==> src/rtl/addsub_serial_if.sv <==
// Operand/result bundle for the bit-serial adder/subtractor.
// The master side issues operations; the slave side is the arithmetic unit.
interface addsub_serial_if #(
  parameter int WIDTH = 8
);
  logic             start;
  logic             ctrl;
  logic             cin;
  logic [WIDTH-1:0] a;
  logic [WIDTH-1:0] b;
  logic             busy;
  logic             done;
  logic [WIDTH-1:0] s;
  logic             cout;
  logic             ovf;
  logic             zero;

  modport master (
    output start, ctrl, cin, a, b,
    input  busy, done, s, cout, ovf, zero
  );

  modport slave (
    input  start, ctrl, cin, a, b,
    output busy, done, s, cout, ovf, zero
  );
endinterface

==> src/rtl/addsub_serial.sv <==
// Bit-serial adder/subtractor: BPC bits per clock, LSB first, with a
// registered carry/borrow chained across cycles. Results are published
// only when the operation completes and then held until the next one.
module addsub_serial #(
  parameter int WIDTH = 8,
  parameter int BPC   = 1
) (
  input logic           clk,
  input logic           rst_n,
  addsub_serial_if.slave bus
);
  localparam int N     = WIDTH / BPC;
  localparam int CNT_W = $clog2(N + 1);

  typedef enum logic [1:0] {
    IDLE = 2'd0,
    RUN  = 2'd1,
    DONE = 2'd2
  } state_t;

  state_t             state_r;
  logic [WIDTH-1:0]   a_r;
  logic [WIDTH-1:0]   b_r;
  logic [WIDTH-1:0]   acc_r;
  logic               ctrl_r;
  logic               carry_r;
  logic [CNT_W-1:0]   cnt_r;
  logic               busy_r;
  logic               done_r;
  logic [WIDTH-1:0]   s_r;
  logic               cout_r;
  logic               ovf_r;
  logic               zero_r;

  logic [BPC-1:0]     chunk_s;
  logic               c_s;
  logic               c_last_s;
  logic [WIDTH-1:0]   acc_next_s;
  logic [1:0]         step_s;

  // One full-adder / full-subtractor bit: returns {carry_or_borrow, sum_or_diff}.
  function automatic logic [1:0] bit_step(input logic sub, input logic ai,
                                          input logic bi, input logic ci);
    logic co;
    if (sub) begin
      co = (~ai & bi) | (~ai & ci) | (bi & ci);
    end else begin
      co = (ai & bi) | (ci & (ai ^ bi));
    end
    return {co, ai ^ bi ^ ci};
  endfunction

  // Ripple through the current BPC-bit slice; remember the carry entering its top bit.
  always_comb begin
    c_s      = carry_r;
    c_last_s = carry_r;
    chunk_s  = '0;
    step_s   = 2'b00;
    for (int i = 0; i < BPC; i++) begin
      c_last_s   = c_s;
      step_s     = bit_step(ctrl_r, a_r[i], b_r[i], c_s);
      chunk_s[i] = step_s[0];
      c_s        = step_s[1];
    end
    acc_next_s = WIDTH'({chunk_s, acc_r} >> BPC);
  end

  // Control FSM plus datapath registers; outputs change only on entry to DONE.
  // The edge leaving DONE also samples start, so a held start gives one
  // operation every N+1 cycles.
  always_ff @(posedge clk or negedge rst_n) begin
    if (!rst_n) begin
      state_r <= IDLE;
      a_r     <= '0;
      b_r     <= '0;
      acc_r   <= '0;
      ctrl_r  <= 1'b0;
      carry_r <= 1'b0;
      cnt_r   <= '0;
      busy_r  <= 1'b0;
      done_r  <= 1'b0;
      s_r     <= '0;
      cout_r  <= 1'b0;
      ovf_r   <= 1'b0;
      zero_r  <= 1'b0;
    end else begin
      case (state_r)
        IDLE, DONE: begin
          done_r <= 1'b0;
          if (bus.start) begin
            a_r     <= bus.a;
            b_r     <= bus.b;
            ctrl_r  <= bus.ctrl;
            carry_r <= bus.cin;
            acc_r   <= '0;
            cnt_r   <= '0;
            busy_r  <= 1'b1;
            state_r <= RUN;
          end else begin
            busy_r  <= 1'b0;
            state_r <= IDLE;
          end
        end
        RUN: begin
          a_r     <= a_r >> BPC;
          b_r     <= b_r >> BPC;
          acc_r   <= acc_next_s;
          carry_r <= c_s;
          if (cnt_r == CNT_W'(N - 1)) begin
            cnt_r   <= '0;
            busy_r  <= 1'b0;
            done_r  <= 1'b1;
            s_r     <= acc_next_s;
            cout_r  <= c_s;
            ovf_r   <= c_last_s ^ c_s;
            zero_r  <= (acc_next_s == '0);
            state_r <= DONE;
          end else begin
            cnt_r   <= cnt_r + CNT_W'(1);
            state_r <= RUN;
          end
        end
        default: begin
          busy_r  <= 1'b0;
          done_r  <= 1'b0;
          state_r <= IDLE;
        end
      endcase
    end
  end

  assign bus.busy = busy_r;
  assign bus.done = done_r;
  assign bus.s    = s_r;
  assign bus.cout = cout_r;
  assign bus.ovf  = ovf_r;
  assign bus.zero = zero_r;

endmodule

==> src/flat_wrapper.sv <==
// flat-port wrapper written by rule: the top's interface ports become plain ports
module addsub_serial_flat 
#(
  parameter int WIDTH = 8,
  parameter int BPC   = 1
)
  (clk, rst_n, bus_start, bus_ctrl, bus_cin, bus_a, bus_b, bus_busy, bus_done, bus_s, bus_cout, bus_ovf, bus_zero);
  addsub_serial_if #(.WIDTH(WIDTH)) bus_i ();
  input logic clk;
  input logic rst_n;
  input wire logic [$bits(bus_i.start)-1:0] bus_start;
  input wire logic [$bits(bus_i.ctrl)-1:0] bus_ctrl;
  input wire logic [$bits(bus_i.cin)-1:0] bus_cin;
  input wire logic [$bits(bus_i.a)-1:0] bus_a;
  input wire logic [$bits(bus_i.b)-1:0] bus_b;
  output wire logic [$bits(bus_i.busy)-1:0] bus_busy;
  output wire logic [$bits(bus_i.done)-1:0] bus_done;
  output wire logic [$bits(bus_i.s)-1:0] bus_s;
  output wire logic [$bits(bus_i.cout)-1:0] bus_cout;
  output wire logic [$bits(bus_i.ovf)-1:0] bus_ovf;
  output wire logic [$bits(bus_i.zero)-1:0] bus_zero;
  assign bus_i.start = bus_start;
  assign bus_i.ctrl = bus_ctrl;
  assign bus_i.cin = bus_cin;
  assign bus_i.a = bus_a;
  assign bus_i.b = bus_b;
  assign bus_busy = bus_i.busy;
  assign bus_done = bus_i.done;
  assign bus_s = bus_i.s;
  assign bus_cout = bus_i.cout;
  assign bus_ovf = bus_i.ovf;
  assign bus_zero = bus_i.zero;
  addsub_serial #(.WIDTH(WIDTH), .BPC(BPC)) u_core (.clk(clk), .rst_n(rst_n), .bus(bus_i));
endmodule
==> config.mk <==
export PLATFORM = ihp-sg13g2
export DESIGN_NAME = addsub_serial_flat
export DESIGN_NICKNAME = d
export VERILOG_FILES = /design/src/rtl/addsub_serial_if.sv /design/src/rtl/addsub_serial.sv /design/src/flat_wrapper.sv
export SDC_FILE = /design/constraint.sdc
export NUM_CORES = 1
export LEC_CHECK = 0
export ABC_AREA = 1
export BUFFER_PORTS_ARGS = -buffer_cell sg13g2_buf_2
export CAP_MARGIN = 10
export CORE_MARGIN = 25
export CORE_UTILIZATION = 50
export CTS_CLUSTER_DIAMETER = 60
export DETAILED_ROUTE_END_ITERATION = 6
export PLACE_DENSITY = 0.83
export SLEW_MARGIN = 20
export SYNTH_ARGS = -nofsm -noshare
export SYNTH_HDL_FRONTEND = slang
export SYNTH_SLANG_ARGS = --single-unit
==> constraint.sdc <==
create_clock -name clk -period 0.86 [get_ports clk]
set_input_delay 0.258 -clock clk [delete_from_list [all_inputs] [get_ports clk]]
set_output_delay 0.258 -clock clk [all_outputs]
set_load 0.005 [all_outputs]
* Word-level counts from Yosys, hierarchy flattened
Index checks and enable logic that the tools add are counted.
** Storage, ports and cells
- Word-level logic and storage cells :: 58
- Bits in registers :: 45
- Output and inout bits :: 13
** Cells by class
- Eq/ne operators :: 5
- Add/subtract/negate cells :: 1
- Bitwise gates (word level) :: 12
- Mux-type cells :: 20
- Reductions and logical operators :: 7
** Operators with widths (number)
- $pmux 8 s2 :: 3
- $mux 8 :: 3
- $logic_not 8->1 :: 1
- $mux 4 :: 2
- $pmux 4 s2 :: 1
- $mux 1 :: 7
- $reduce_and 2->1 :: 3
- $and 1x1->1 :: 5
- $add 4x1->4 const B :: 1
- $eq 4x3->1 const B :: 1
- $pmux 1 s2 :: 2
- $pmux 2 s2 :: 1
- $or 1x1->1 :: 3
- $xor 1x1->1 :: 3
- $eq 2x1->1 const B :: 1
- $eq 2x2->1 const B :: 1
- $logic_not 2->1 :: 1
- $mux 2 :: 1
- $ne 2x1->1 const B :: 1
- $ne 2x2->1 const B :: 1
- $reduce_bool 2->1 :: 1
- $reduce_or 2->1 :: 1
- $not 1->1 :: 1

* Longest topological paths before layout
Gate-level depths: netlist (run 1).
- Depth after elaboration :: 6
- Gate-level depth with buffers :: 8
- Mapped depth without buffers :: 7

* Worst setup path before layout (run 1)
No wires, ideal clock.
- Kind :: flip-flop to flip-flop
- Start :: register u_core.cnt_r[0]
- End :: register u_core.s_r[7] (netlist: u_core.bus.s[7])
- Setup slack :: 0.034 ns
- Clock period less this slack :: 0.826 ns
- Data arrival time :: 0.698 ns
- Cell stages (with the launch flop) :: 7
- Library setup time :: 0.129 ns
- Path through :: dfrbpq_1 > nand2_2 > nor3_2 > nand2_2 > buf_8 > buf_16 > o21ai_1
** On the way
- Word-level cells in the longest chain between the ends :: 2
** RTL lines
- from (decl) :: RTL line addsub_serial.sv:27 : logic [CNT_W-1:0] cnt_r;
- from (signal assigned) :: RTL line addsub_serial.sv:119 : cnt_r <= cnt_r + CNT_W'(1);
- $eq 4x3->1 :: RTL line addsub_serial.sv:109 : if (cnt_r == CNT_W'(N - 1)) begin
- $reduce_and 2->1 (no source line)
- to (signal assigned) :: RTL line addsub_serial.sv:113 : s_r <= acc_next_s;
- to (decl) :: RTL line addsub_serial.sv:30 : logic [WIDTH-1:0] s_r;
No other way between the ends.
A chain may end at the register's enable or synchronous reset.

* Worst setup path after layout (run 1)
- Start :: register u_core.state_r[0]
- End :: register u_core.acc_r[7]
** On the way
- Word-level cells in the longest chain between the ends :: 4
- Elaborated cells on any way between the ends :: 8
- Those cells by class :: eq/ne (3); mux (1); reduce/logical (4)
** RTL lines
- from (decl) :: RTL line addsub_serial.sv:21 : state_t state_r;
- from (signal assigned) :: RTL line addsub_serial.sv:73 : state_r <= IDLE;
- from (signal assigned) :: RTL line addsub_serial.sv:98 : state_r <= RUN;
- from (signal assigned) :: RTL line addsub_serial.sv:101 : state_r <= IDLE;
- $eq 2x2->1 or $logic_not 2->1 (tied branches) :: RTL line addsub_serial.sv:87 : case (state_r)
- $reduce_or 2->1 :: RTL line addsub_serial.sv:87
- $ne 2x2->1 (no source line) or $reduce_bool 2->1 (tied branches)
- $reduce_and 2->1 (no source line)
- to (signal assigned) :: RTL line addsub_serial.sv:107 : acc_r <= acc_next_s;
- to (decl) :: RTL line addsub_serial.sv:24 : logic [WIDTH-1:0] acc_r;
Parallel ways exist; a longest one is shown, timed or not.

==> results of run 1 <==
-- registers in the layout, summed over array words and instances, names as in the netlist --
signal           flops
u_core.a_r           8
u_core.acc_r         7
u_core.b_r           8
u_core.bus.busy      1
u_core.bus.cout      1
u_core.bus.done      1
u_core.bus.ovf       1
u_core.bus.s         8
u_core.bus.zero      1
u_core.c_last_s      1
u_core.cnt_r         4
u_core.ctrl_r        1
u_core.state_r       2
-- per-layer routing --
layer | vias to the layer above | track usage | wire [um]
Metal1 | 848 | - | -
Metal2 | 742 | 0.140 | 3730
Metal5 | - | 0 | 2
Metal4 | 2 | 0 | 97
Metal3 | 22 | 0.0701 | 2580
-- cells by family after synthesis --
family | Yosys count | share of synthesized area
and+or+nand+nor | 64 | 0.148
DFF | 44 | 0.607
buffers and inverters | 44 | 0.0956
AOI/OAI and AO/OA | 41 | 0.127
xor gates and xnor gates | 4 | 0.0164
muxes | 1 | 0.00511
-- area by class of cell --
| type | instances | area, um^2 | area share |
|---|---|---|---|
| clock inverters | 4 | 21.8 | 0.00507 |
| flip-flops and latches | 44 | 2160 | 0.503 |
| multi-input cells | 110 | 1070 | 0.249 |
| inverters | 35 | 201 | 0.0469 |
| repair buffers | 74 | 713 | 0.166 |
| clock buffers | 9 | 131 | 0.0304 |
-- path summary, 6_finish.rpt --
kind	slack, ns	cells past startpoint	end	from
hold / removal	0.20	3	u_core.b_r[7]	bus_b[7]
setup / recovery	-0.04	7	u_core.acc_r[7]	u_core.state_r[0]
setup reg to reg	-0.04	7	u_core.acc_r[7]	u_core.state_r[0]
min in group asynchronous	0.38	2	u_core.a_r[5]	rst_n
max in group asynchronous	0.37	2	u_core.b_r[4]	rst_n
hold reg to reg	0.29	2	u_core.bus.ovf	u_core.bus.ovf
-- placed cells by master, fill, tap and decap left out, drive strengths merged --
cell type	instances
buf	83
dfrbpq	44
inv	39
nand2	35
o21ai	21
nor3	16
a221oi	14
nor2	7
nand3	4
a21oi	4
xnor2	3
nand2b	2
a22oi	2
xor2	1
mux2	1
-- stage by stage --
step	hold WS (ns)	util	power, W	cell area (um^2)
2_1_floorplan	0.256	-	0.00564	3550
3_3_place_gp	0.267	0.605	0.00638	4010
3_5_place_dp	0.277	0.605	0.00648	4010
4_1_cts	0.192	0.632	0.00735	4190
5_1_grt	0.190	0.648	0.00797	4300
6_report	0.196	0.648	0.00751	4300
-- where the power goes --
part	switching [W]	internal, W
sequential	0.000287	0.00402
combinational	0.00124	0.00112
clock	0.000441	0.000398
-- repair_timing --
item | CTS | global route
hold buffers | 0 | 0
pin swaps | 0 | 1
gates resized for setup | 5 | 14
setup buffers | 2 | 5
endpoints found under the setup margin | 38 | 38
-- worst reg2reg max path, stage by stage (launching register included) --
cell and delay (ns):
dfrbpq_2 0.20, inv_4 0.03, nor2_2 0.04, buf_2 0.09
nor2_2 0.15, buf_8 0.13, nand2_1 0.05, o21ai_1 0.07
==> results.txt, run 1 <==
DRT iter0 DRCs -> 80
Worst Clk Skew -> 0.00348 ns
Die Y -> 134 um
Count leader, synth -> dfrbpq_1
Mean post-synth cell area -> 17.9 um^2
Top-level I/O count -> 34
Root buffer cell -> buf_4
Synth Flop Type -> dfrbpq_1
First-pass GRT wire length -> 9890 um
Fmax -> 1120 MHz
GRT Total Usage -> 0.0504
Flop and latch count out of synthesis -> 44
Post-placement cell count -> 256
Status -> finished, violations left
Synth top area share -> 0.607
Worst IR Drop VDD -> 19,800 uV
Core area -> 6630 um^2
DRT Pass-1 Iters -> 4
Violated checks -> setup timing
Seq/Total Area, Yosys -> 0.607
Synthesized Nets -> 219
Final WS setup -> -0.0367 ns
Crit path DAT -> 0.98 ns
Worst Tran Pin Value -> 0.174 ns
Starting Density -> 0.535
Wire length per cell -> 23.2 um
Crit. End Element -> flip-flop
Layout area overhead -> 21.1%
Critical Path Most Common Cell -> nor2_2
Synth Cell Area -> 3550 um^2
Max-fanout violation count -> 0
Setup Viol. Count Final -> 7
Layout Cells excl Fill -> 276
Crit-path cells -> inv_4, nor2_2, buf_2, nor2_2, buf_8, nand2_1, o21ai_1
Post-DP HPWL -> 4870 um
Vias in the first global route -> 1,611
CP max-delay cell -> dfrbpq_2
FP Rows -> 21
# diodes -> 0
Crit Path Category -> reg2reg
Routability cong. -> 0.471
Final ANT Viol Nets -> 0
Ranking of synthesized cells by area -> dfrbpq_1 (61%), nand2_1 (6.5%), a221oi_1 (5.7%)
Worst-skew pair later-pin latency -> 0.23 ns
Worst hold path class -> in2reg
Max cap viols -> 0
Top post-synthesis cells by count -> dfrbpq_1 (44), inv_1 (34), nand2_1 (32)
DP Worst Slack -> -0.0860 ns
DRC viols -> 0
CP max stage delay -> 0.20 ns
Setup TNS -> -0.0937 ns
Tap cells -> 0
Vias -> 1,614
Final Max Slew Viols -> 0
RSZ-0062 raised after global routing -> yes
Fraction of layout instances using a drive strength above 1 -> 0.272
Clock Pin Slew Worst Setup and Hold Paths -> 0.04 ns
Synthesis Warnings -> 1
Min Tclk post-route -> 0.897 ns
PortBufs -> 33
Initial antenna violation count -> 0
GR Overflow Total -> 0
Slew headroom -> 0.931
Sink Count -> 44
Nets -> 295
CTS tree -> done
Clk buf depth -> 2
Power density over the cells -> 1750 nW/um^2
Fin. Hold Viols -> 0
Area leader, netlist -> dfrbpq_1
Fin crit share -> 1.04
CP Max Fanout -> 7
Synthesized instance count -> 198
Delay-heaviest family, CP -> buffers and inverters
Leakage -> 172 nW
WL final -> 6400 um
CP bufs+invs -> 3
Via density -> 5.85
CP Data Required Time -> 0.94 ns
Die W -> 134 um
Die Area -> 18,000 um^2
Netlist cell types -> 23
Largest net degree at the start of global routing -> 9
Total CTS buffers -> 9
Setup crit start kind -> flip-flop
Fill cell count -> 333
H-Tree Depth -> 3
No activity file was read; power rests on OpenSTA's default activity.
==> inputs of run 2 (changes only) <==
--- a/config.mk
+++ b/config.mk
@@ -8,6 +8,7 @@
 export ABC_AREA = 1
 export BUFFER_PORTS_ARGS = -buffer_cell sg13g2_buf_2
 export CAP_MARGIN = 10
+export CORE_ASPECT_RATIO = 1.5
 export CORE_MARGIN = 25
 export CORE_UTILIZATION = 50
 export CTS_CLUSTER_DIAMETER = 60
==> results.txt, run 2 (synthesis gave the netlist of run 1 again) <==
Status -> finished, violations left
Violated checks -> setup timing
Fraction of layout instances using a drive strength above 1 -> 0.329 (+0.0568)
RSZ-0062 raised after global routing -> yes
Worst Clk Skew -> 0.00692 ns (+0.00344 ns)
Clock power share -> 0.107 (-0.005)
Top-level I/O count -> 34 (unchanged)
Crit-path cells -> inv_2, nor2_2, buf_8, nor2_2, buf_8, nand2_2, o21ai_1
DRT Pass-1 Iters -> 4 (unchanged)
Worst Setup SP -> u_core.state_r[0]
Hold_sp -> bus_b[7]
CP max-delay cell -> dfrbpq_2
WL final -> 6870 um (+7.3%)
Wire length per cell -> 24.5 um (+5.8%)
Initial antenna violation count -> 0 (unchanged)
Routed wl Metal4 -> 203 um (+110%)
Layout area overhead -> 26.1%
Via density -> 5.85 (about the same)
Max cap viols -> 0 (unchanged)
Combinational share of power -> 0.343 (+0.028)
Die Area -> 18,200 um^2 (+0.96%)
Largest net degree at the start of global routing -> 9 (unchanged)
P_sw -> 0.00211 W (+6.9%)
Min Tclk post-route -> 0.897 ns (+0.000224 ns)
Clock Pin Slew Worst Setup and Hold Paths -> 0.04 ns (about the same)
Most frequent cells in the layout -> buf_2 (42), dfrbpq_1 (40), inv_1 (36)
Crit path DAT -> 0.99 ns (about the same)
GR Overflow Total -> 0 (unchanged)
Core area -> 6700 um^2 (+1.0%)
Slew headroom -> 0.916 (-0.0152)
Worst IR Drop VDD -> 16,700 uV (-15%)
Fin. Hold Viols -> 0 (unchanged)
Vias -> 1,637 (+1.4%)
Nets -> 299 (+1.4%)
Post-DP HPWL -> 5220 um (+7.0%)
Fill cell count -> 331 (-0.60%)
DRC viols -> 0 (unchanged)
Final Max Slew Viols -> 0 (unchanged)
Tap cells -> 0 (unchanged)
Switching share of power -> 0.268 (+0.00585)
CP max stage delay -> 0.19 ns (about the same)
Starting Density -> 0.530 (-0.00551)
Final ANT Viol Nets -> 0 (unchanged)
FP Rows -> 26 (+24%)
Root buffer cell -> buf_4
Vias in the first global route -> 1,649 (+2.4%)
Worst-skew pair later-pin latency -> 0.23 ns (about the same)
Sink Count -> 44 (unchanged)
First-pass GRT wire length -> 10,500 um (+6.6%)
Clk buf depth -> 2 (unchanged)
PortBufs -> 33 (unchanged)
Die Y -> 153 um (+14%)
Total power -> 0.00785 W (+4.6%)
Power density over the cells -> 1750 nW/um^2 (+0.41%)
Int Power -> 0.00575 W (+3.8%)
CTS tree -> done
Commonest non-fill, non-tap cell in the layout -> buf_2
Crit Path Category -> reg2reg
DRT iter0 DRCs -> 133 (+66%)
Sequential power share -> 0.550 (-0.024)
Setup crit start kind -> flip-flop
CP Max Fanout -> 7 (unchanged)
GRT Total Usage -> 0.0533 (+0.00282)
Setup Viol. Count Final -> 24 (+17)
Wl on Metal2 -> 4050 um (+8.7%)
RR Startpoint -> u_core.state_r[0]
Max-fanout violation count -> 0 (unchanged)
# diodes -> 0 (unchanged)
Final WS setup -> -0.0369 ns (-0.000224 ns)
Metal3 wire len -> 2620 um (+1.6%)
CP Data Required Time -> 0.95 ns (about the same)
Worst hold path class -> in2reg
Routability cong. -> 0.499 (+6.0%)
H-Tree Depth -> 3 (unchanged)
Fmax -> 1110 MHz (about the same)
Total CTS buffers -> 9 (unchanged)
Fin crit share -> 1.04 (about the same)
Post-placement cell count -> 260 (+1.6%)
Layout Cells excl Fill -> 280 (+1.4%)
Leakage -> 168 nW (-2.3%)
Die W -> 119 um (-12%)
Worst Tran Pin Value -> 0.212 ns (+0.0381 ns)
Crit. End Element -> flip-flop
[run 2: repair_timing]
action | 4_1_cts | 5_1_grt
endpoints found under the hold margin | 0 | 0
setup buffers | 1 | 7
hold buffers | 0 | 0
endpoints found under the setup margin | 34 | 37
cloned | 0 | 0
gates resized for setup | 11 | 29
pin swaps | 2 | 8
[run 2: power by group through the flow]
stage          Combinational (W)  Clock, W  Sequential (W)
5_1_grt                  0.00299  0.000938         0.00438
6_report                 0.00269  0.000842         0.00432
3_5_place_dp             0.00233         0         0.00432
2_1_floorplan            0.00139         0         0.00426
3_3_place_gp             0.00222         0         0.00428
4_1_cts                  0.00249  0.000856         0.00430
[run 2: path summary, 6_finish.rpt]
path	end	slack [ns]	depth (start not counted)
worst max-delay path	u_core.acc_r[2]	-0.04	7
worst max register to register	u_core.acc_r[2]	-0.04	7
max in group asynchronous	u_core.a_r[7]	0.06	4
worst min register to register	u_core.cnt_r[3]	0.29	2
worst min-delay path	u_core.b_r[7]	0.21	3
min in group asynchronous	u_core.bus.s[4]	0.29	1
[run 2: stage by stage]
step	setup WS (ns)	hold slack, ns	area (um^2)	setup TNS (ns)	util
floorplan	0.0338	0.256	3550	0	-
global placement	-0.0538	0.272	4080	-0.855	0.609
detailed placement	-0.277	0.277	4100	-3.79	0.612
CTS	-0.0115	0.201	4320	-0.0401	0.645
global route	-0.0914	0.191	4480	-2.33	0.668
finish	-0.0369	0.205	4480	-0.404	0.668
[run 2: cell type report]
type	instances	area, um^2	share of cell area
Sequential cell	44	2160	0.483
Multi-Input combinational cell	110	1130	0.253
Clock buffer	9	131	0.0292
Clock inverter	4	21.8	0.00486
Timing Repair Buffer	78	835	0.186
Inverter	35	196	0.0438
[run 2: per-layer routing]
layer | part of all wire | vias up | global-route usage
Metal4 | 0.030 | 0 | 0
Metal5 | 0 | - | 0
Metal3 | 0.38 | 43 | 0.0719
Metal2 | 0.59 | 740 | 0.150
Metal1 | - | 854 | -
[run 2: worst max-delay path, delay by kind of cell (launching register included)]
family	cells	cell delay, ns
AO/OA/AOI/OAI	1	0.04
AND/OR/NAND/NOR	3	0.26
flip-flops	1	0.19
buffers and inverters	3	0.27
